Note: the PDK is modified. The flow below ran on IHP SG13G2 with a modified .lib file, in which the cells' delays, pin capacitances and power were randomly rescaled. The results are therefore not those of the original IHP SG13G2. The other PDK files (.lef, .gds, wire RC) are unchanged.

--- src/rtl/sky130_as_sc_hs__scan_reader.sv ---
// Scan reader: snapshots DIN on CAPTURE and streams it LSB-first over a valid/ready bit link.
// Optional even-parity trailer bit when SKY130_AS_SC_HS_SCAN_PARITY_EN is defined.
module sky130_as_sc_hs__scan_reader #(
    parameter int WIDTH = 16
) (
    input  logic             CLK,
    input  logic             RESET_B,
    input  logic             CAPTURE,
    input  logic [WIDTH-1:0] DIN,
    input  logic             SREADY,
    output logic             SOUT,
    output logic             SVALID,
    output logic             SFIRST,
    output logic             BUSY,
    output logic             DONE,
    output logic             OVERRUN,
    input  logic             VPWR,
    input  logic             VGND,
    input  logic             VPB,
    input  logic             VNB
);

`ifdef SKY130_AS_SC_HS_SCAN_PARITY_EN
    localparam int N = WIDTH + 1;
`else
    localparam int N = WIDTH;
`endif
    localparam int              CNT_W = $clog2(N + 1);
    localparam logic [CNT_W-1:0] LAST = CNT_W'(N - 1);

    typedef enum logic {
        IDLE  = 1'b0,
        SHIFT = 1'b1
    } state_e;

    state_e           state_q, state_d;
    // With parity enabled the stored parity rides in the top bit and reaches bit 0 last.
    logic [N-1:0]     shadow_q, shadow_d;
    logic [CNT_W-1:0] cnt_q, cnt_d;
    logic             done_q, done_d;
    logic             overrun_q, overrun_d;
    logic [N-1:0]     load_val;
    logic             xfer;
    logic             last_xfer;
    logic             unused_supply;

`ifdef SKY130_AS_SC_HS_SCAN_PARITY_EN
    assign load_val = {^DIN, DIN};
`else
    assign load_val = DIN;
`endif

    assign xfer          = (state_q == SHIFT) && SREADY;
    assign last_xfer     = xfer && (cnt_q == LAST);
    assign unused_supply = ^{VPWR, VGND, VPB, VNB};

    always_comb begin
        // NOTE: every signal gets a default first so no path through the case infers a latch.
        state_d   = state_q;
        shadow_d  = shadow_q;
        cnt_d     = cnt_q;
        done_d    = 1'b0;
        overrun_d = overrun_q;
        unique case (state_q)
            IDLE: begin
                if (CAPTURE) begin
                    state_d   = SHIFT;
                    shadow_d  = load_val;
                    cnt_d     = '0;
                    overrun_d = 1'b0;
                end
            end
            SHIFT: begin
                if (last_xfer) begin
                    done_d = 1'b1;
                    if (CAPTURE) begin
                        shadow_d  = load_val;
                        cnt_d     = '0;
                        overrun_d = 1'b0;
                    end else begin
                        state_d  = IDLE;
                        shadow_d = shadow_q >> 1;
                        cnt_d    = '0;
                    end
                end else begin
                    if (xfer) begin
                        shadow_d = shadow_q >> 1;
                        cnt_d    = cnt_q + CNT_W'(1);
                    end
                    if (CAPTURE) begin
                        overrun_d = 1'b1;
                    end
                end
            end
            default: state_d = IDLE;
        endcase
    end

    // NOTE: the shadow is reset along with control state so a reset leaves no stale frame data behind.
    always_ff @(posedge CLK or negedge RESET_B) begin
        if (!RESET_B) begin
            // NOTE: non-blocking assignments keep every flop updating from pre-edge values.
            state_q   <= IDLE;
            shadow_q  <= '0;
            cnt_q     <= '0;
            done_q    <= 1'b0;
            overrun_q <= 1'b0;
        end else begin
            state_q   <= state_d;
            shadow_q  <= shadow_d;
            cnt_q     <= cnt_d;
            done_q    <= done_d;
            overrun_q <= overrun_d;
        end
    end

    assign SVALID  = (state_q == SHIFT);
    assign BUSY    = (state_q == SHIFT);
    assign SOUT    = (state_q == SHIFT) && shadow_q[0];
    assign SFIRST  = (state_q == SHIFT) && (cnt_q == '0);
    assign DONE    = done_q;
    assign OVERRUN = overrun_q;

endmodule
--- config.mk ---
export PLATFORM = ihp-sg13g2
export DESIGN_NAME = sky130_as_sc_hs__scan_reader
export DESIGN_NICKNAME = d
export VERILOG_FILES = /design/src/rtl/sky130_as_sc_hs__scan_reader.sv
export SDC_FILE = /design/constraint.sdc
export NUM_CORES = 1
export LEC_CHECK = 0
export BUFFER_PORTS_ARGS = -buffer_cell sg13g2_buf_2
export CORE_UTILIZATION = 40
export DETAILED_ROUTE_END_ITERATION = 8
export GPL_TIMING_DRIVEN = 0
export LIB_FILES = /design/modified/sg13g2_stdcell_typ_1p20V_25C.lib
export REMOVE_ABC_BUFFERS = 1
export SYNTH_ARGS = -nofsm -noshare
export SYNTH_HDL_FRONTEND = slang
export SYNTH_SLANG_ARGS = --single-unit
--- constraint.sdc ---
create_clock -name CLK -period 1.2 [get_ports CLK]
set_input_delay 0.18 -clock CLK [delete_from_list [all_inputs] [get_ports CLK]]
set_output_delay 0.18 -clock CLK [all_outputs]
set_load 0.02 [all_outputs]
--- ihp-sg13g2_excerpts/config.mk ---
# Excerpt of ihp-sg13g2/config.mk
# A value set with ?= is a default, which the design's own settings replace.
export DONT_USE_CELLS += \
sg13g2_lgcp_1 \
sg13g2_sighold \
sg13g2_slgcp_1 \
sg13g2_dfrbp_2
export CORE_MARGIN ?= 17.5
export PLACE_DENSITY ?= 0.65
export MIN_ROUTING_LAYER    ?= Metal2
export MAX_ROUTING_LAYER    ?= Metal5
--- ihp-sg13g2_excerpts/tech.lef ---
# Excerpt of ihp-sg13g2/lef/sg13g2_tech.lef
LAYER Metal2
  TYPE ROUTING ;
  DIRECTION VERTICAL ;
  PITCH 0.48 ;
  WIDTH 0.20 ;
END Metal2
LAYER Metal3
  TYPE ROUTING ;
  DIRECTION HORIZONTAL ;
  PITCH 0.42 ;
  WIDTH 0.20 ;
END Metal3
LAYER Metal4
  TYPE ROUTING ;
  DIRECTION VERTICAL ;
  PITCH 0.48 ;
  WIDTH 0.20 ;
END Metal4
LAYER Metal5
  TYPE ROUTING ;
  DIRECTION HORIZONTAL ;
  PITCH 0.42 ;
  WIDTH 0.20 ;
END Metal5
# Excerpt of ihp-sg13g2/lef/sg13g2_stdcell.lef
SITE CoreSite
  CLASS CORE ;
  SIZE 0.48 BY 3.78 ;
END CoreSite
--- ihp-sg13g2_excerpts/setRC.tcl ---
# Excerpt of ihp-sg13g2/setRC.tcl
# kohm/um and pF/um, for estimates until the routed wires are extracted.
set_layer_rc -layer Metal2 -resistance 2.53519E-03 -capacitance 1.69121E-04
set_layer_rc -layer Metal3 -resistance 1.54329E-03 -capacitance 1.82832E-04
set_layer_rc -layer Metal4 -resistance 6.31424E-04 -capacitance 1.66454E-04
set_layer_rc -layer Metal5 -resistance 6.84051E-04 -capacitance 8.57431E-05
set_wire_rc -signal -resistance 2.07259E-03 -capacitance 1.73072E-04
set_wire_rc -clock -resistance 2.48603E-03 -capacitance 1.44812E-04
--- ihp-sg13g2_excerpts/modified/cells.lib ---
/* modified .lib (not the original values) */
/* Excerpt of the modified library that the flow read. It holds, for a selection of cell families,
   the type with the most instances after synthesis of the first run. Some cells of the worst setup
   path after layout of the first run are included. Some of that path's arcs have their delay table,
   with only the index points near the path's slews and loads. Further tables are examples, with
   their first few index points only. Other cells, attributes and tables are omitted. */
/* /design/modified/sg13g2_stdcell_typ_1p20V_25C.lib (modified) */
library (sg13g2_stdcell_typ_1p20V_25C) {
  delay_model : table_lookup;
  capacitive_load_unit (1,pf);
  leakage_power_unit : "1pW";
  time_unit : "1ns";
  voltage_unit : "1V";
  nom_voltage : 1.2;
  power_lut_template (POWER_7x7ds1) {
    variable_1 : input_transition_time;
    variable_2 : total_output_net_capacitance;
  }
  lu_table_template (TIMING_DELAY_7x7ds1) {
    variable_1 : input_net_transition;
    variable_2 : total_output_net_capacitance;
  }
  power_lut_template (passive_POWER_7x1ds1) {
    variable_1 : input_transition_time;
  }
  cell (sg13g2_a22oi_1) {
    area : 10.8486;
    cell_leakage_power : 227.739;
    pin (Y) {
      direction : "output";
      function : "!((A1*A2)+(B1*B2))";
      max_capacitance : 0.3;
      timing () {
        related_pin : "A1";
        timing_sense : negative_unate;
        timing_type : combinational;
        cell_rise (TIMING_DELAY_7x7ds1) {
          index_1 ("0.0186, 0.0966, 0.174");
          index_2 ("0.001, 0.0234, 0.039");
          values ( \
            "0.0702979, 0.241215, 0.358463", \
            "0.106636, 0.284513, 0.402246", \
            "0.128246, 0.320553, 0.439339" \
          );
        }
      }
    }
    pin (A1) {
      direction : "input";
      capacitance : 0.00254496;
      rise_capacitance : 0.00252607;
      fall_capacitance : 0.00256385;
    }
    pin (A2) {
      direction : "input";
      capacitance : 0.00253847;
      rise_capacitance : 0.00258059;
      fall_capacitance : 0.00249635;
    }
    pin (B1) {
      direction : "input";
      capacitance : 0.00249105;
      rise_capacitance : 0.00260354;
      fall_capacitance : 0.00237857;
    }
    pin (B2) {
      direction : "input";
      capacitance : 0.00247262;
      rise_capacitance : 0.00252461;
      fall_capacitance : 0.00242064;
    }
  }
  cell (sg13g2_and3_1) {
    area : 12.7008;
    cell_leakage_power : 272.791;
    pin (X) {
      direction : "output";
      function : "(A*B*C)";
      max_capacitance : 0.3;
      timing () {
        related_pin : "A";
        timing_sense : positive_unate;
        timing_type : combinational;
        cell_rise (TIMING_DELAY_7x7ds1) {
          index_1 ("0.0186, 0.0966");
          index_2 ("0.001, 0.0234");
          values ( \
            "0.160922, 0.296259", \
            "0.217843, 0.354094" \
          );
        }
      }
      internal_power () {
        related_pin : "C";
        rise_power (POWER_7x7ds1) {
          index_1 ("0.0186, 0.0966");
          index_2 ("0.001, 0.0234, 0.039");
          values ( \
            "0.015253, 0.0157985, 0.0158225", \
            "0.0149229, 0.0154715, 0.0154887" \
          );
        }
      }
    }
    pin (A) {
      direction : "input";
      capacitance : 0.00289072;
      rise_capacitance : 0.0028826;
      fall_capacitance : 0.00289883;
    }
    pin (B) {
      direction : "input";
      capacitance : 0.00286643;
      rise_capacitance : 0.00291444;
      fall_capacitance : 0.00281841;
    }
    pin (C) {
      direction : "input";
      capacitance : 0.00287563;
      rise_capacitance : 0.00293734;
      fall_capacitance : 0.00281392;
    }
  }
  cell (sg13g2_buf_2) {
    area : 9.072;
    pin (X) {
      direction : "output";
      function : "A";
      max_capacitance : 0.6;
      timing () {
        related_pin : "A";
        timing_sense : positive_unate;
        timing_type : combinational;
        cell_rise (TIMING_DELAY_7x7ds1) {
          index_1 ("0.0186, 0.0966, 0.174, 0.3294");
          index_2 ("0.001, 0.0468");
          values ( \
            "0.0644785, 0.145132", \
            "0.107535, 0.189431", \
            "0.135393, 0.218993", \
            "0.175711, 0.264175" \
          );
        }
      }
    }
    pin (A) {
      direction : "input";
      capacitance : 0.00269784;
      rise_capacitance : 0.00274289;
      fall_capacitance : 0.00265279;
    }
  }
  cell (sg13g2_buf_4) {
    area : 14.5152;
    cell_leakage_power : 671.334;
    pin (X) {
      direction : "output";
      function : "A";
      max_capacitance : 1.2;
    }
    pin (A) {
      direction : "input";
      capacitance : 0.00381321;
      rise_capacitance : 0.00397498;
      fall_capacitance : 0.00365146;
    }
  }
  cell (sg13g2_dfrbpq_1) {
    area : 48.9888;
    cell_leakage_power : 1087.4;
    pin (Q) {
      direction : "output";
      function : "IQ";
      max_capacitance : 0.3;
    }
    pin (CLK) {
      direction : "input";
      capacitance : 0.00329592;
      rise_capacitance : 0.00353353;
      fall_capacitance : 0.00301871;
      internal_power () {
        rise_power (passive_POWER_7x1ds1) {
          index_1 ("0.0186, 0.0966");
          values ( \
            "0.0111573, 0.0107671" \
          );
        }
      }
    }
    pin (D) {
      direction : "input";
      capacitance : 0.00168935;
      rise_capacitance : 0.00167734;
      fall_capacitance : 0.00170137;
    }
    pin (RESET_B) {
      direction : "input";
      capacitance : 0.00605313;
      rise_capacitance : 0.00606494;
      fall_capacitance : 0.00604327;
    }
    ff (IQ,IQN) {
      clear : "RESET_B'";
      clocked_on : "CLK";
      next_state : "D";
    }
  }
  cell (sg13g2_dfrbpq_2) {
    area : 50.8032;
    pin (Q) {
      direction : "output";
      function : "IQ";
      max_capacitance : 0.6;
      timing () {
        related_pin : "CLK";
        timing_sense : non_unate;
        timing_type : rising_edge;
        cell_fall (TIMING_DELAY_7x7ds1) {
          index_1 ("0.0186, 0.0966");
          index_2 ("0.001, 0.0468");
          values ( \
            "0.305237, 0.419379", \
            "0.374003, 0.488013" \
          );
        }
      }
    }
    pin (CLK) {
      direction : "input";
      capacitance : 0.00330708;
      rise_capacitance : 0.00354509;
      fall_capacitance : 0.00302939;
    }
    pin (D) {
      direction : "input";
      capacitance : 0.0016937;
      rise_capacitance : 0.00168186;
      fall_capacitance : 0.00170556;
    }
    pin (RESET_B) {
      direction : "input";
      capacitance : 0.00610556;
      rise_capacitance : 0.00611789;
      fall_capacitance : 0.00609529;
    }
    ff (IQ,IQN) {
      clear : "RESET_B'";
      clocked_on : "CLK";
      next_state : "D";
    }
  }
  cell (sg13g2_inv_1) {
    area : 5.4432;
    cell_leakage_power : 115.926;
    pin (Y) {
      direction : "output";
      function : "!(A)";
      max_capacitance : 0.3;
      timing () {
        related_pin : "A";
        timing_sense : negative_unate;
        timing_type : combinational;
        cell_rise (TIMING_DELAY_7x7ds1) {
          index_1 ("0.0186, 0.0966, 0.174");
          index_2 ("0.001, 0.0234");
          values ( \
            "0.0374278, 0.154512", \
            "0.0724968, 0.23183", \
            "0.0900159, 0.293075" \
          );
        }
      }
    }
    pin (A) {
      direction : "input";
      capacitance : 0.00286745;
      rise_capacitance : 0.0029192;
      fall_capacitance : 0.00281571;
    }
  }
  cell (sg13g2_mux2_1) {
    area : 18.144;
    cell_leakage_power : 337.484;
    pin (X) {
      direction : "output";
      function : "(!S*A0)+(S*A1)";
      max_capacitance : 0.3;
      timing () {
        related_pin : "A0";
        timing_sense : positive_unate;
        timing_type : combinational;
        cell_rise (TIMING_DELAY_7x7ds1) {
          index_1 ("0.0186, 0.0966");
          index_2 ("0.001, 0.0234");
          values ( \
            "0.0824283, 0.156109", \
            "0.119481, 0.193509" \
          );
        }
      }
      internal_power () {
        related_pin : "S";
        rise_power (POWER_7x7ds1) {
          index_1 ("0.0186, 0.0966, 0.174");
          index_2 ("0.001, 0.0234, 0.039");
          values ( \
            "0.0166105, 0.017307, 0.0173573", \
            "0.0164433, 0.0171045, 0.0172114", \
            "0.0163862, 0.0169179, 0.0170306" \
          );
        }
      }
    }
    pin (A0) {
      direction : "input";
      capacitance : 0.00322544;
      rise_capacitance : 0.00327469;
      fall_capacitance : 0.00317617;
    }
    pin (A1) {
      direction : "input";
      capacitance : 0.00334615;
      rise_capacitance : 0.0033952;
      fall_capacitance : 0.00329709;
    }
    pin (S) {
      direction : "input";
      capacitance : 0.00585836;
      rise_capacitance : 0.00591204;
      fall_capacitance : 0.00580467;
    }
  }
  cell (sg13g2_nand3_1) {
    area : 9.072;
    cell_leakage_power : 201.397;
    pin (Y) {
      direction : "output";
      function : "!(A*B*C)";
      max_capacitance : 0.3;
      timing () {
        related_pin : "A";
        timing_sense : negative_unate;
        timing_type : combinational;
        cell_rise (TIMING_DELAY_7x7ds1) {
          index_1 ("0.0186, 0.0966, 0.174");
          index_2 ("0.001, 0.0234, 0.039");
          values ( \
            "0.0258748, 0.0902811, 0.133952", \
            "0.0497871, 0.133692, 0.178767", \
            "0.0616529, 0.168188, 0.218458" \
          );
        }
      }
    }
    pin (A) {
      direction : "input";
      capacitance : 0.00334053;
      rise_capacitance : 0.00338226;
      fall_capacitance : 0.00329881;
    }
    pin (B) {
      direction : "input";
      capacitance : 0.00349101;
      rise_capacitance : 0.0036133;
      fall_capacitance : 0.00336872;
    }
    pin (C) {
      direction : "input";
      capacitance : 0.00345584;
      rise_capacitance : 0.00359629;
      fall_capacitance : 0.00331538;
    }
  }
  cell (sg13g2_nor2b_1) {
    area : 9.072;
    cell_leakage_power : 285.265;
    pin (Y) {
      direction : "output";
      function : "!(A+!B_N)";
      max_capacitance : 0.3;
    }
    pin (A) {
      direction : "input";
      capacitance : 0.00353741;
      rise_capacitance : 0.00362683;
      fall_capacitance : 0.00344799;
    }
    pin (B_N) {
      direction : "input";
      capacitance : 0.00274178;
      rise_capacitance : 0.00277832;
      fall_capacitance : 0.00270525;
    }
  }
  cell (sg13g2_nor3_2) {
    area : 16.3296;
    pin (Y) {
      direction : "output";
      function : "!(A+B+C)";
      max_capacitance : 0.6;
      timing () {
        related_pin : "C";
        timing_sense : negative_unate;
        timing_type : combinational;
        cell_rise (TIMING_DELAY_7x7ds1) {
          index_1 ("0.0966, 0.174");
          index_2 ("0.001, 0.0468");
          values ( \
            "0.111244, 0.452542", \
            "0.134066, 0.501517" \
          );
        }
      }
    }
    pin (A) {
      direction : "input";
      capacitance : 0.00696922;
      rise_capacitance : 0.00688963;
      fall_capacitance : 0.00704882;
    }
    pin (B) {
      direction : "input";
      capacitance : 0.00695968;
      rise_capacitance : 0.00695768;
      fall_capacitance : 0.00696166;
    }
    pin (C) {
      direction : "input";
      capacitance : 0.00674194;
      rise_capacitance : 0.00694921;
      fall_capacitance : 0.00653465;
    }
  }
  cell (sg13g2_o21ai_1) {
    area : 9.072;
    cell_leakage_power : 165.898;
    pin (Y) {
      direction : "output";
      function : "!((A1+A2)*B1)";
      max_capacitance : 0.3;
      timing () {
        related_pin : "A1";
        timing_sense : negative_unate;
        timing_type : combinational;
        cell_rise (TIMING_DELAY_7x7ds1) {
          index_1 ("0.0186, 0.0966, 0.174");
          index_2 ("0.001, 0.0234");
          values ( \
            "0.0962518, 0.322023", \
            "0.137302, 0.368686", \
            "0.163993, 0.408622" \
          );
        }
      }
    }
    pin (A1) {
      direction : "input";
      capacitance : 0.0032704;
      rise_capacitance : 0.00336025;
      fall_capacitance : 0.00318055;
    }
    pin (A2) {
      direction : "input";
      capacitance : 0.00324038;
      rise_capacitance : 0.00342171;
      fall_capacitance : 0.00305905;
    }
    pin (B1) {
      direction : "input";
      capacitance : 0.00311334;
      rise_capacitance : 0.00320063;
      fall_capacitance : 0.00302605;
    }
  }
  cell (sg13g2_or3_1) {
    area : 12.7008;
    cell_leakage_power : 164.596;
    pin (X) {
      direction : "output";
      function : "(A+B+C)";
      max_capacitance : 0.3;
    }
    pin (A) {
      direction : "input";
      capacitance : 0.00285365;
      rise_capacitance : 0.00286529;
      fall_capacitance : 0.00284203;
    }
    pin (B) {
      direction : "input";
      capacitance : 0.00278039;
      rise_capacitance : 0.00282082;
      fall_capacitance : 0.00273997;
    }
    pin (C) {
      direction : "input";
      capacitance : 0.00264339;
      rise_capacitance : 0.00274933;
      fall_capacitance : 0.00253746;
    }
  }
  cell (sg13g2_or4_2) {
    area : 16.3296;
    pin (X) {
      direction : "output";
      function : "(A+B+C+D)";
      max_capacitance : 0.6;
      timing () {
        related_pin : "A";
        timing_sense : positive_unate;
        timing_type : combinational;
        cell_fall (TIMING_DELAY_7x7ds1) {
          index_1 ("0.0186, 0.0966");
          index_2 ("0.001, 0.0468");
          values ( \
            "0.417067, 0.606661", \
            "0.464188, 0.65344" \
          );
        }
      }
    }
    pin (A) {
      direction : "input";
      capacitance : 0.00282471;
      rise_capacitance : 0.00283646;
      fall_capacitance : 0.00281295;
    }
    pin (B) {
      direction : "input";
      capacitance : 0.00274464;
      rise_capacitance : 0.00277996;
      fall_capacitance : 0.00270932;
    }
    pin (C) {
      direction : "input";
      capacitance : 0.00270985;
      rise_capacitance : 0.00276344;
      fall_capacitance : 0.00265626;
    }
    pin (D) {
      direction : "input";
      capacitance : 0.00261587;
      rise_capacitance : 0.00273151;
      fall_capacitance : 0.00250023;
    }
  }
  cell (sg13g2_xnor2_1) {
    area : 14.5152;
    cell_leakage_power : 323.313;
    pin (Y) {
      direction : "output";
      function : "!(A^B)";
      max_capacitance : 0.3;
      timing () {
        related_pin : "A";
        timing_sense : non_unate;
        timing_type : combinational;
        cell_rise (TIMING_DELAY_7x7ds1) {
          index_1 ("0.0186, 0.0966, 0.174");
          index_2 ("0.001, 0.0234, 0.039");
          values ( \
            "0.0810502, 0.277758, 0.411757", \
            "0.122087, 0.325689, 0.46023", \
            "0.14758, 0.367087, 0.50279" \
          );
        }
      }
    }
    pin (A) {
      direction : "input";
      capacitance : 0.00624019;
      rise_capacitance : 0.00627703;
      fall_capacitance : 0.00620335;
    }
    pin (B) {
      direction : "input";
      capacitance : 0.00564802;
      rise_capacitance : 0.00567167;
      fall_capacitance : 0.00562438;
    }
  }
}
Results with the modified .lib:
-- The excerpt's cells in the synthesized netlist of the first run
- instances and area (cell ; number ; area of all instances (um^2)):
    dfrbpq_1 ; 24 ; 1175.7
    inv_1 ; 18 ; 98.0
    mux2_1 ; 17 ; 308.4
    a22oi_1 ; 17 ; 184.4
    nand3_1 ; 17 ; 154.2
    o21ai_1 ; 17 ; 154.2
    and3_1 ; 16 ; 203.2
    or3_1 ; 15 ; 190.5
    buf_4 ; 6 ; 87.1
    buf_2 ; 4 ; 36.3
    nor2b_1 ; 3 ; 27.2
    xnor2_1 ; 2 ; 29.0
    or4_2 ; 1 ; 16.3
    types not in the excerpt (14) ; 28 ; 330.2
    total ; 185 ; 2994.9

-- Slew, load and delay along the final worst setup path of the first run
With extracted wires. A load is pins plus wire; the timer also models wire resistance, so a delay can differ from the table's value at that load.
- path type: reg-to-output
- clock arrival at the launching flip-flop: 0.2300 ns
- arcs (cell ; timing arc ; edges ; wire delay to the input (ns) ; slew at the input (ns) ; load capacitance (pF) ; arc delay (ns) ; output arrival (ns)):
    dfrbpq_2 ; CLK to Q ; rise to fall ; 0.0000 ; 0.0562 ; 0.0122 ; 0.3661 ; 0.5961
    or4_2 ; A to X ; fall to fall ; 0.0002 ; 0.0585 ; 0.0072 ; 0.4668 ; 1.0631
    nor3_2 ; C to Y ; fall to rise ; 0.0000 ; 0.1051 ; 0.0039 ; 0.1353 ; 1.1985
    buf_2 ; A to X ; rise to rise ; 0.0000 ; 0.1182 ; 0.0220 ; 0.1528 ; 1.3513
- arrival time: 1.3516 ns
- required time: 1.0200 ns
- slack: -0.3316 ns

Results with the modified .lib:
==> results of run 1 <==
report_power, final:
group / internal, mW / total [mW] / switching [mW]
Sequential: 1.48 / 1.61 / 0.131
Combinational: 0.987 / 1.47 / 0.479
Clock: 0.245 / 0.446 / 0.201
final cells by class:
class                   count  area, um^2  area share, %
repair buffers             81        1110           28.0
clock buffers               5        72.6           1.83
multi-input cells         124        1500           37.7
flip-flops and latches     24        1190           29.9
inverters                  18        99.8           2.52
cells in the mapped netlist, drive strengths merged:
cell type  count
o21ai         17
nand2          3
nand4          2
a21o           2
nor2b          4
mux2          18
and4           1
or3           15
buf           19
xnor2          2
and3          16
or4            1
nor2           1
a221oi         1
a22oi         17
dfrbpq        24
inv           18
nand3         17
and2           3
xor2           2
nand3b         1
nor3           1
worst max-delay path by stage:
stage,startpoint,to,cells past startpoint
4_1_cts,cnt_q[3],SFIRST,3
3_3_place_gp,BUSY,SFIRST,3
3_5_place_dp,CAPTURE,shadow_q[6],9
6_report,cnt_q[3],SFIRST,3
2_1_floorplan,BUSY,SFIRST,2
5_1_grt,cnt_q[4],SFIRST,3
critical path: stages (launching register included):
cell and delay [ns]:
dfrbpq_2 0.37, or4_2 0.47, nor3_2 0.14, buf_2 0.15
kinds of logic after synthesis:
group                     Yosys count
muxes                              18
xor gates and xnor gates            4
AOI/OAI and AO/OA                  37
and+or+nand+nor                    65
DFF                                24
buffers and inverters              37
sequential cells by signal, summed over array words and instances (netlist names):
signal,count
DONE,1
BUSY,1
shadow_q,16
OVERRUN,1
cnt_q,5
stage by stage:
stage / cell area [um^2] / setup slack [ns] / power [mW] / hold slack (ns) / std cells
final: 3960 / -0.332 / 3.52 / 0.185 / 252
after global placement: 2980 / -1.61 / 2.43 / 0.436 / 191
after global routing: 3960 / -0.424 / 3.66 / 0.188 / 252
after floorplan: 2760 / -1.29 / 2.22 / 0.326 / 166
after detailed placement: 3220 / -0.822 / 2.51 / 0.440 / 224
after CTS: 3900 / -0.346 / 3.40 / 0.196 / 252
cells in the final DEF, fill, tap and decap left out, drive strengths merged:
cell type	netlist	routed
a21o	2	2
a221oi	1	1
a22oi	17	17
and2	3	3
and3	16	16
and4	1	1
buf	19	86
dfrbpq	24	24
inv	18	18
mux2	18	18
nand2	3	3
nand3	17	17
nand3b	1	1
nand4	2	2
nor2	1	1
nor2b	4	4
nor3	1	1
o21ai	17	17
or3	15	15
or4	1	1
xnor2	2	2
xor2	2	2
routing by layer:
| metal | track usage [%] | vias up | share of wire [%] |
|---|---|---|---|
| Metal1 | - | 816 | - |
| Metal2 | 16.2 | 762 | 52 |
| Metal3 | 10.2 | 70 | 43 |
| Metal4 | 0.514 | 0 | 5.6 |
| Metal5 | 0 | - | 0 |
repair_timing:
| action | in CTS | in global routing |
|---|---|---|
| setup buffers | 28 | 3 |
| pin swaps | 26 | 8 |
| hold endpoints to repair | 0 | 0 |
| resized for setup | 68 | 12 |
| setup endpoints to repair | 28 | 28 |
| hold buffers | 0 | 0 |
==> metrics.md, run 1 <==
| Metric | Value |
|---|---|
| DP HPWL | `4440 um` |
| Clock buffer count from CTS | `5` |
| Worst endpoint data arrival time | `1.35 ns` |
| #FFs+latches synth | `24` |
| Routed WL per cell | `28.5 um` |
| Least-Margin Pin Slew | `0.329 ns` |
| Remaining design rule violation count | `0` |
| H-Tree Depth | `2` |
| Pins over their fanout limit | `0` |
| First-pass GRT wire length | `10700 um` |
| Largest family of logic cells by synthesized area | `simple AND/OR/NAND/NOR gates` |
| Core ar. | `7150 um^2` |
| Pleak | `360 nW` |
| Filler cells | `386` |
| Die footprint | `14800 um^2` |
| Xor/xnor cell area share of the yosys netlist | `1.94%` |
| Worst EP required | `1.02 ns` |
| Worst-path clk slew | `0.06 ns` |
| Final wirelength | `7170 um` |
| Die Width | `122 um` |
| Post-synth top area share | `39.3%` |
| Post-synthesis mux area share | `11.0%` |
| Vias | `1648` |
| Reg2reg end | `shadow_q[15]` |
| Top cells by area, synth | `dfrbpq_1 (39%), mux2_1 (10%), and3_1 (6.8%)` |
| Min setup slack post-route | `-0.332 ns` |
| R2r worst-path depth | `8` |
| Initial core utilization | `41.9%` |
| Routed wl Metal4 | `401 um` |
| Final Cycle Share | `128%` |
| Worst slew margin | `86.9%` |
| Row count | `22` |
| Hold Path Depth | `3` |
| I/O Buffers | `25` |
| Wl on Metal2 | `3700 um` |
| Critical-path maximum fanout | `2` |
| Vias per cell | `6.54` |
| Syn avg cell area | `16.2 um^2` |
| Clock Sink Count | `24` |
| Sequential share of the synthesized area | `39.3%` |
| CTS tree | `done` |
| Fmax | `0.653 GHz` |
| Min-Delay Endpoint | `shadow_q[15]` |
| Status | `finished with violations` |
| Startpoint Class | `flop` |
| Setup violators final | `26` |
| P&R area growth vs syn | `32.3%` |
| Final Hold Vio Count | `0` |
| I/O pin count | `30` |
| Fin Setup TNS | `-5.87 ns` |
| Iteration-0 DRC Markers | `121` |
| # diodes | `0` |
| Drt first pass iters | `4` |
| Violated checks | `setup timing` |
| Overflow after GRT | `0` |
| Compound-Gate Fraction of Synth Area | `12.6%` |
| GP Congestion | `0.448` |
| Post-synthesis simple-gate area fraction | `24.0%` |
| Final Core Density | `55.5%` |
| Worst-Skew Late Latency | `0.23 ns` |
| Netlist cell types | `27` |
| CP Capture Type | `output port` |
| Post-layout nets | `278` |
| Worst Setup Path Type | `reg2out` |
| Peak VDD IR | `0.00561 V` |
| Netlist Area Pre-Place | `3000 um^2` |
| Cells after synthesis | `185` |
| Final ANT Viol Nets | `0` |
| Share of cells above drive strength 1 | `29.8%` |
| Vias in the first global route | `1700` |
| Max_cap viols | `0` |
| Initial antenna violation count | `0` |
| Worst reg-to-reg setup slack | `-0.30 ns` |
| Synth warnings | `1` |
| Slew Viols, Final | `0` |
| Worst min-delay path startpoint | `DIN[15]` |
| # Taps | `0` |
| Clock tree buffer depth | `2` |
| Pwr/cell area | `889 nW/um^2` |
| Worst r2r src | `BUSY` |
| Min Clock Period, post-route | `1.53 ns` |
| Gr usage total | `6.54%` |
| CTS root buf | `buf_4` |
| Clock Skew | `0.00435 ns` |
| RSZ-0062 raised after global routing | `yes` |
| Largest net degree at the start of global routing | `9` |
| Worst Hold Class | `in2reg` |
| Metal3 wire len | `3070 um` |
| Die Y | `122 um` |
| Top cell type by total area after synthesis | `dfrbpq_1` |
No activity file was read; power rests on OpenSTA's default activity.
==> run 2, diff against run 1 <==
Settings changed: PLACE_DENSITY from default to 0.61.
Results with the modified .lib:
==> metrics.md, run 2 (synthesized netlist as in run 1, its figures left out) <==
| Metric | Value |
|---|---|
| I/O Buffers | `25 (unchanged)` |
| # Taps | `0 (unchanged)` |
| Least-Margin Pin Slew | `0.368 ns (was 0.329 ns)` |
| Die footprint | `14800 um^2 (unchanged)` |
| Hold Path Depth | `3 (unchanged)` |
| Worst r2r src | `cnt_q[3] (was BUSY)` |
| Final Cycle Share | `133% (was 128%)` |
| Worst-Skew Late Latency | `0.23 ns (about the same)` |
| Gr usage total | `6.75% (was 6.54%)` |
| Fmax | `0.626 GHz (was 0.653 GHz)` |
| Row count | `22 (unchanged)` |
| Drt first pass iters | `4 (unchanged)` |
| Critical-path maximum fanout | `3 (was 2)` |
| P&R area growth vs syn | `23.6% (was 32.3%)` |
| Reg2reg end | `DONE (was shadow_q[15])` |
| Min setup slack post-route | `-0.397 ns (was -0.332 ns)` |
| Setup violators final | `25 (was 26)` |
| Top flop regs | `shadow_q: 16 flops, cnt_q: 5 flops (unchanged)` |
| Final Hold Slack | `0.213 ns (was 0.185 ns)` |
| Pleak | `370 nW (was 360 nW)` |
| Initial core utilization | `41.9% (unchanged)` |
| Placed cell area | `3200 um^2 (was 3220 um^2)` |
| Worst Setup Path Type | `reg2out (unchanged)` |
| Most flop-heavy register | `shadow_q (unchanged)` |
| Worst slew margin | `85.3% (was 86.9%)` |
| Iteration-0 DRC Markers | `136 (was 121)` |
| Slew Viols, Final | `0 (unchanged)` |
| Post-layout nets | `271 (was 278)` |
| Remaining design rule violation count | `0 (unchanged)` |
| Worst reg-to-reg setup slack | `-0.36 ns (was -0.30 ns)` |
| Final ANT Viol Nets | `0 (unchanged)` |
| CTS tree | `done (unchanged)` |
| Final instance area | `3700 um^2 (was 3960 um^2)` |
| Vias | `1636 (was 1648)` |
| Clock Skew | `0.00229 ns (was 0.00435 ns)` |
| H-Tree Depth | `2 (unchanged)` |
| Clock Sink Count | `24 (unchanged)` |
| Overflow after GRT | `0 (unchanged)` |
| I/O pin count | `30 (unchanged)` |
| Clock tree buffer depth | `2 (unchanged)` |
| Worst EP required | `1.02 ns (about the same)` |
| First-pass GRT wire length | `11000 um (was 10700 um)` |
| Max_cap viols | `0 (unchanged)` |
| Worst Hold Class | `in2reg (unchanged)` |
| Share of cells above drive strength 1 | `28.2% (was 29.8%)` |
| Vias in the first global route | `1651 (was 1700)` |
| Peak VDD IR | `0.00405 V (was 0.00561 V)` |
| Clock buffer count from CTS | `5 (unchanged)` |
| Min Clock Period, post-route | `1.60 ns (was 1.53 ns)` |
| Min-Delay Endpoint | `shadow_q[15] (unchanged)` |
| # diodes | `0 (unchanged)` |
| CTS root buf | `buf_4 (unchanged)` |
| CP Launch Point | `cnt_q[3] (unchanged)` |
| Pins over their fanout limit | `0 (unchanged)` |
| Most frequent cells in the layout | `buf_2 (34), buf_1 (23), dfrbpq_1 (18) (was buf_2 (37), buf_1 (23), dfrbpq_1 (18))` |
| Die Width | `122 um (unchanged)` |
| Core ar. | `7150 um^2 (unchanged)` |
| CP Capture Type | `output port (unchanged)` |
| Largest net degree at the start of global routing | `9 (unchanged)` |
| DP HPWL | `4830 um (was 4440 um)` |
| Worst-path clk slew | `0.06 ns (about the same)` |
| Final wirelength | `7080 um (was 7170 um)` |
| Final Hold Vio Count | `0 (unchanged)` |
| R2r worst-path depth | `6 (was 8)` |
| Startpoint Class | `flop (unchanged)` |
| Routed WL per cell | `28.9 um (was 28.5 um)` |
| Initial antenna violation count | `0 (unchanged)` |
| Worst endpoint data arrival time | `1.42 ns (was 1.35 ns)` |
| GP Congestion | `0.451 (was 0.448)` |
| Vias per cell | `6.68 (was 6.54)` |
| Worst min-delay path startpoint | `DIN[15] (unchanged)` |
| Max reg flops | `16 (unchanged)` |
| Status | `finished with violations (unchanged)` |
| Die Y | `122 um (unchanged)` |
| Violated checks | `setup timing (unchanged)` |
| Pwr/cell area | `934 nW/um^2 (was 889 nW/um^2)` |
| Most common cell after layout, fill and taps aside | `buf_2 (unchanged)` |
| RSZ-0062 raised after global routing | `yes (unchanged)` |
run 2: how the worst max path moves through the flow:
stage | endpoint | slack [ns] | cells past startpoint
2_1_floorplan | SFIRST | -1.29 | 2
3_3_place_gp | SFIRST | -1.64 | 3
3_5_place_dp | shadow_q[2] | -0.69 | 8
4_1_cts | SFIRST | -0.35 | 3
5_1_grt | SFIRST | -0.42 | 3
6_report | SFIRST | -0.40 | 3
run 2: worst max-delay path, stage by stage (launching register included):
cell	delay [ns]
dfrbpq_2	0.37
or4_2	0.48
nor3_2	0.16
buf_2	0.17
run 2: area by class of cell:
type / instances / area, um^2
repair buffers: 74 / 844
clock buffers: 5 / 72.6
fillers: 404 / 3440
multi-input cells: 124 / 1500
flip-flops and latches: 24 / 1190
inverters: 18 / 99.8
run 2: what timing repair did:
action,CTS,global route
hold buffers,0,0
endpoints found under the hold margin,0,0
resized for setup,52,11
setup buffers,17,9
endpoints found under the setup margin,28,28
pin swaps,13,16
run 2: stage by stage:
stage                     total power [mW]  utilization (%)  instances  TNS (ns)  setup WS, ns
after global routing                  3.59             51.8        245     -8.26        -0.425
final                                 3.46             51.8        245     -6.51        -0.397
after floorplan                       2.22                -        166    -24.29         -1.29
after CTS                             3.31             50.7        238     -4.80        -0.347
after detailed placement              2.51             44.8        221    -11.50        -0.689
after global placement                2.42             41.8        191    -35.48         -1.64
run 2: where the power goes:
group / switching [mW] / internal, mW
combinational: 0.480 / 0.909
sequential: 0.137 / 1.48
clock: 0.205 / 0.246
run 2: metal layers:
metal   up-vias  wire [um]  GRT usage [%]
Metal1      804          -              -
Metal2      778       4160           19.7
Metal4        0        250         0.0965
Metal3       54       2670           8.55
Metal5        -          0              0
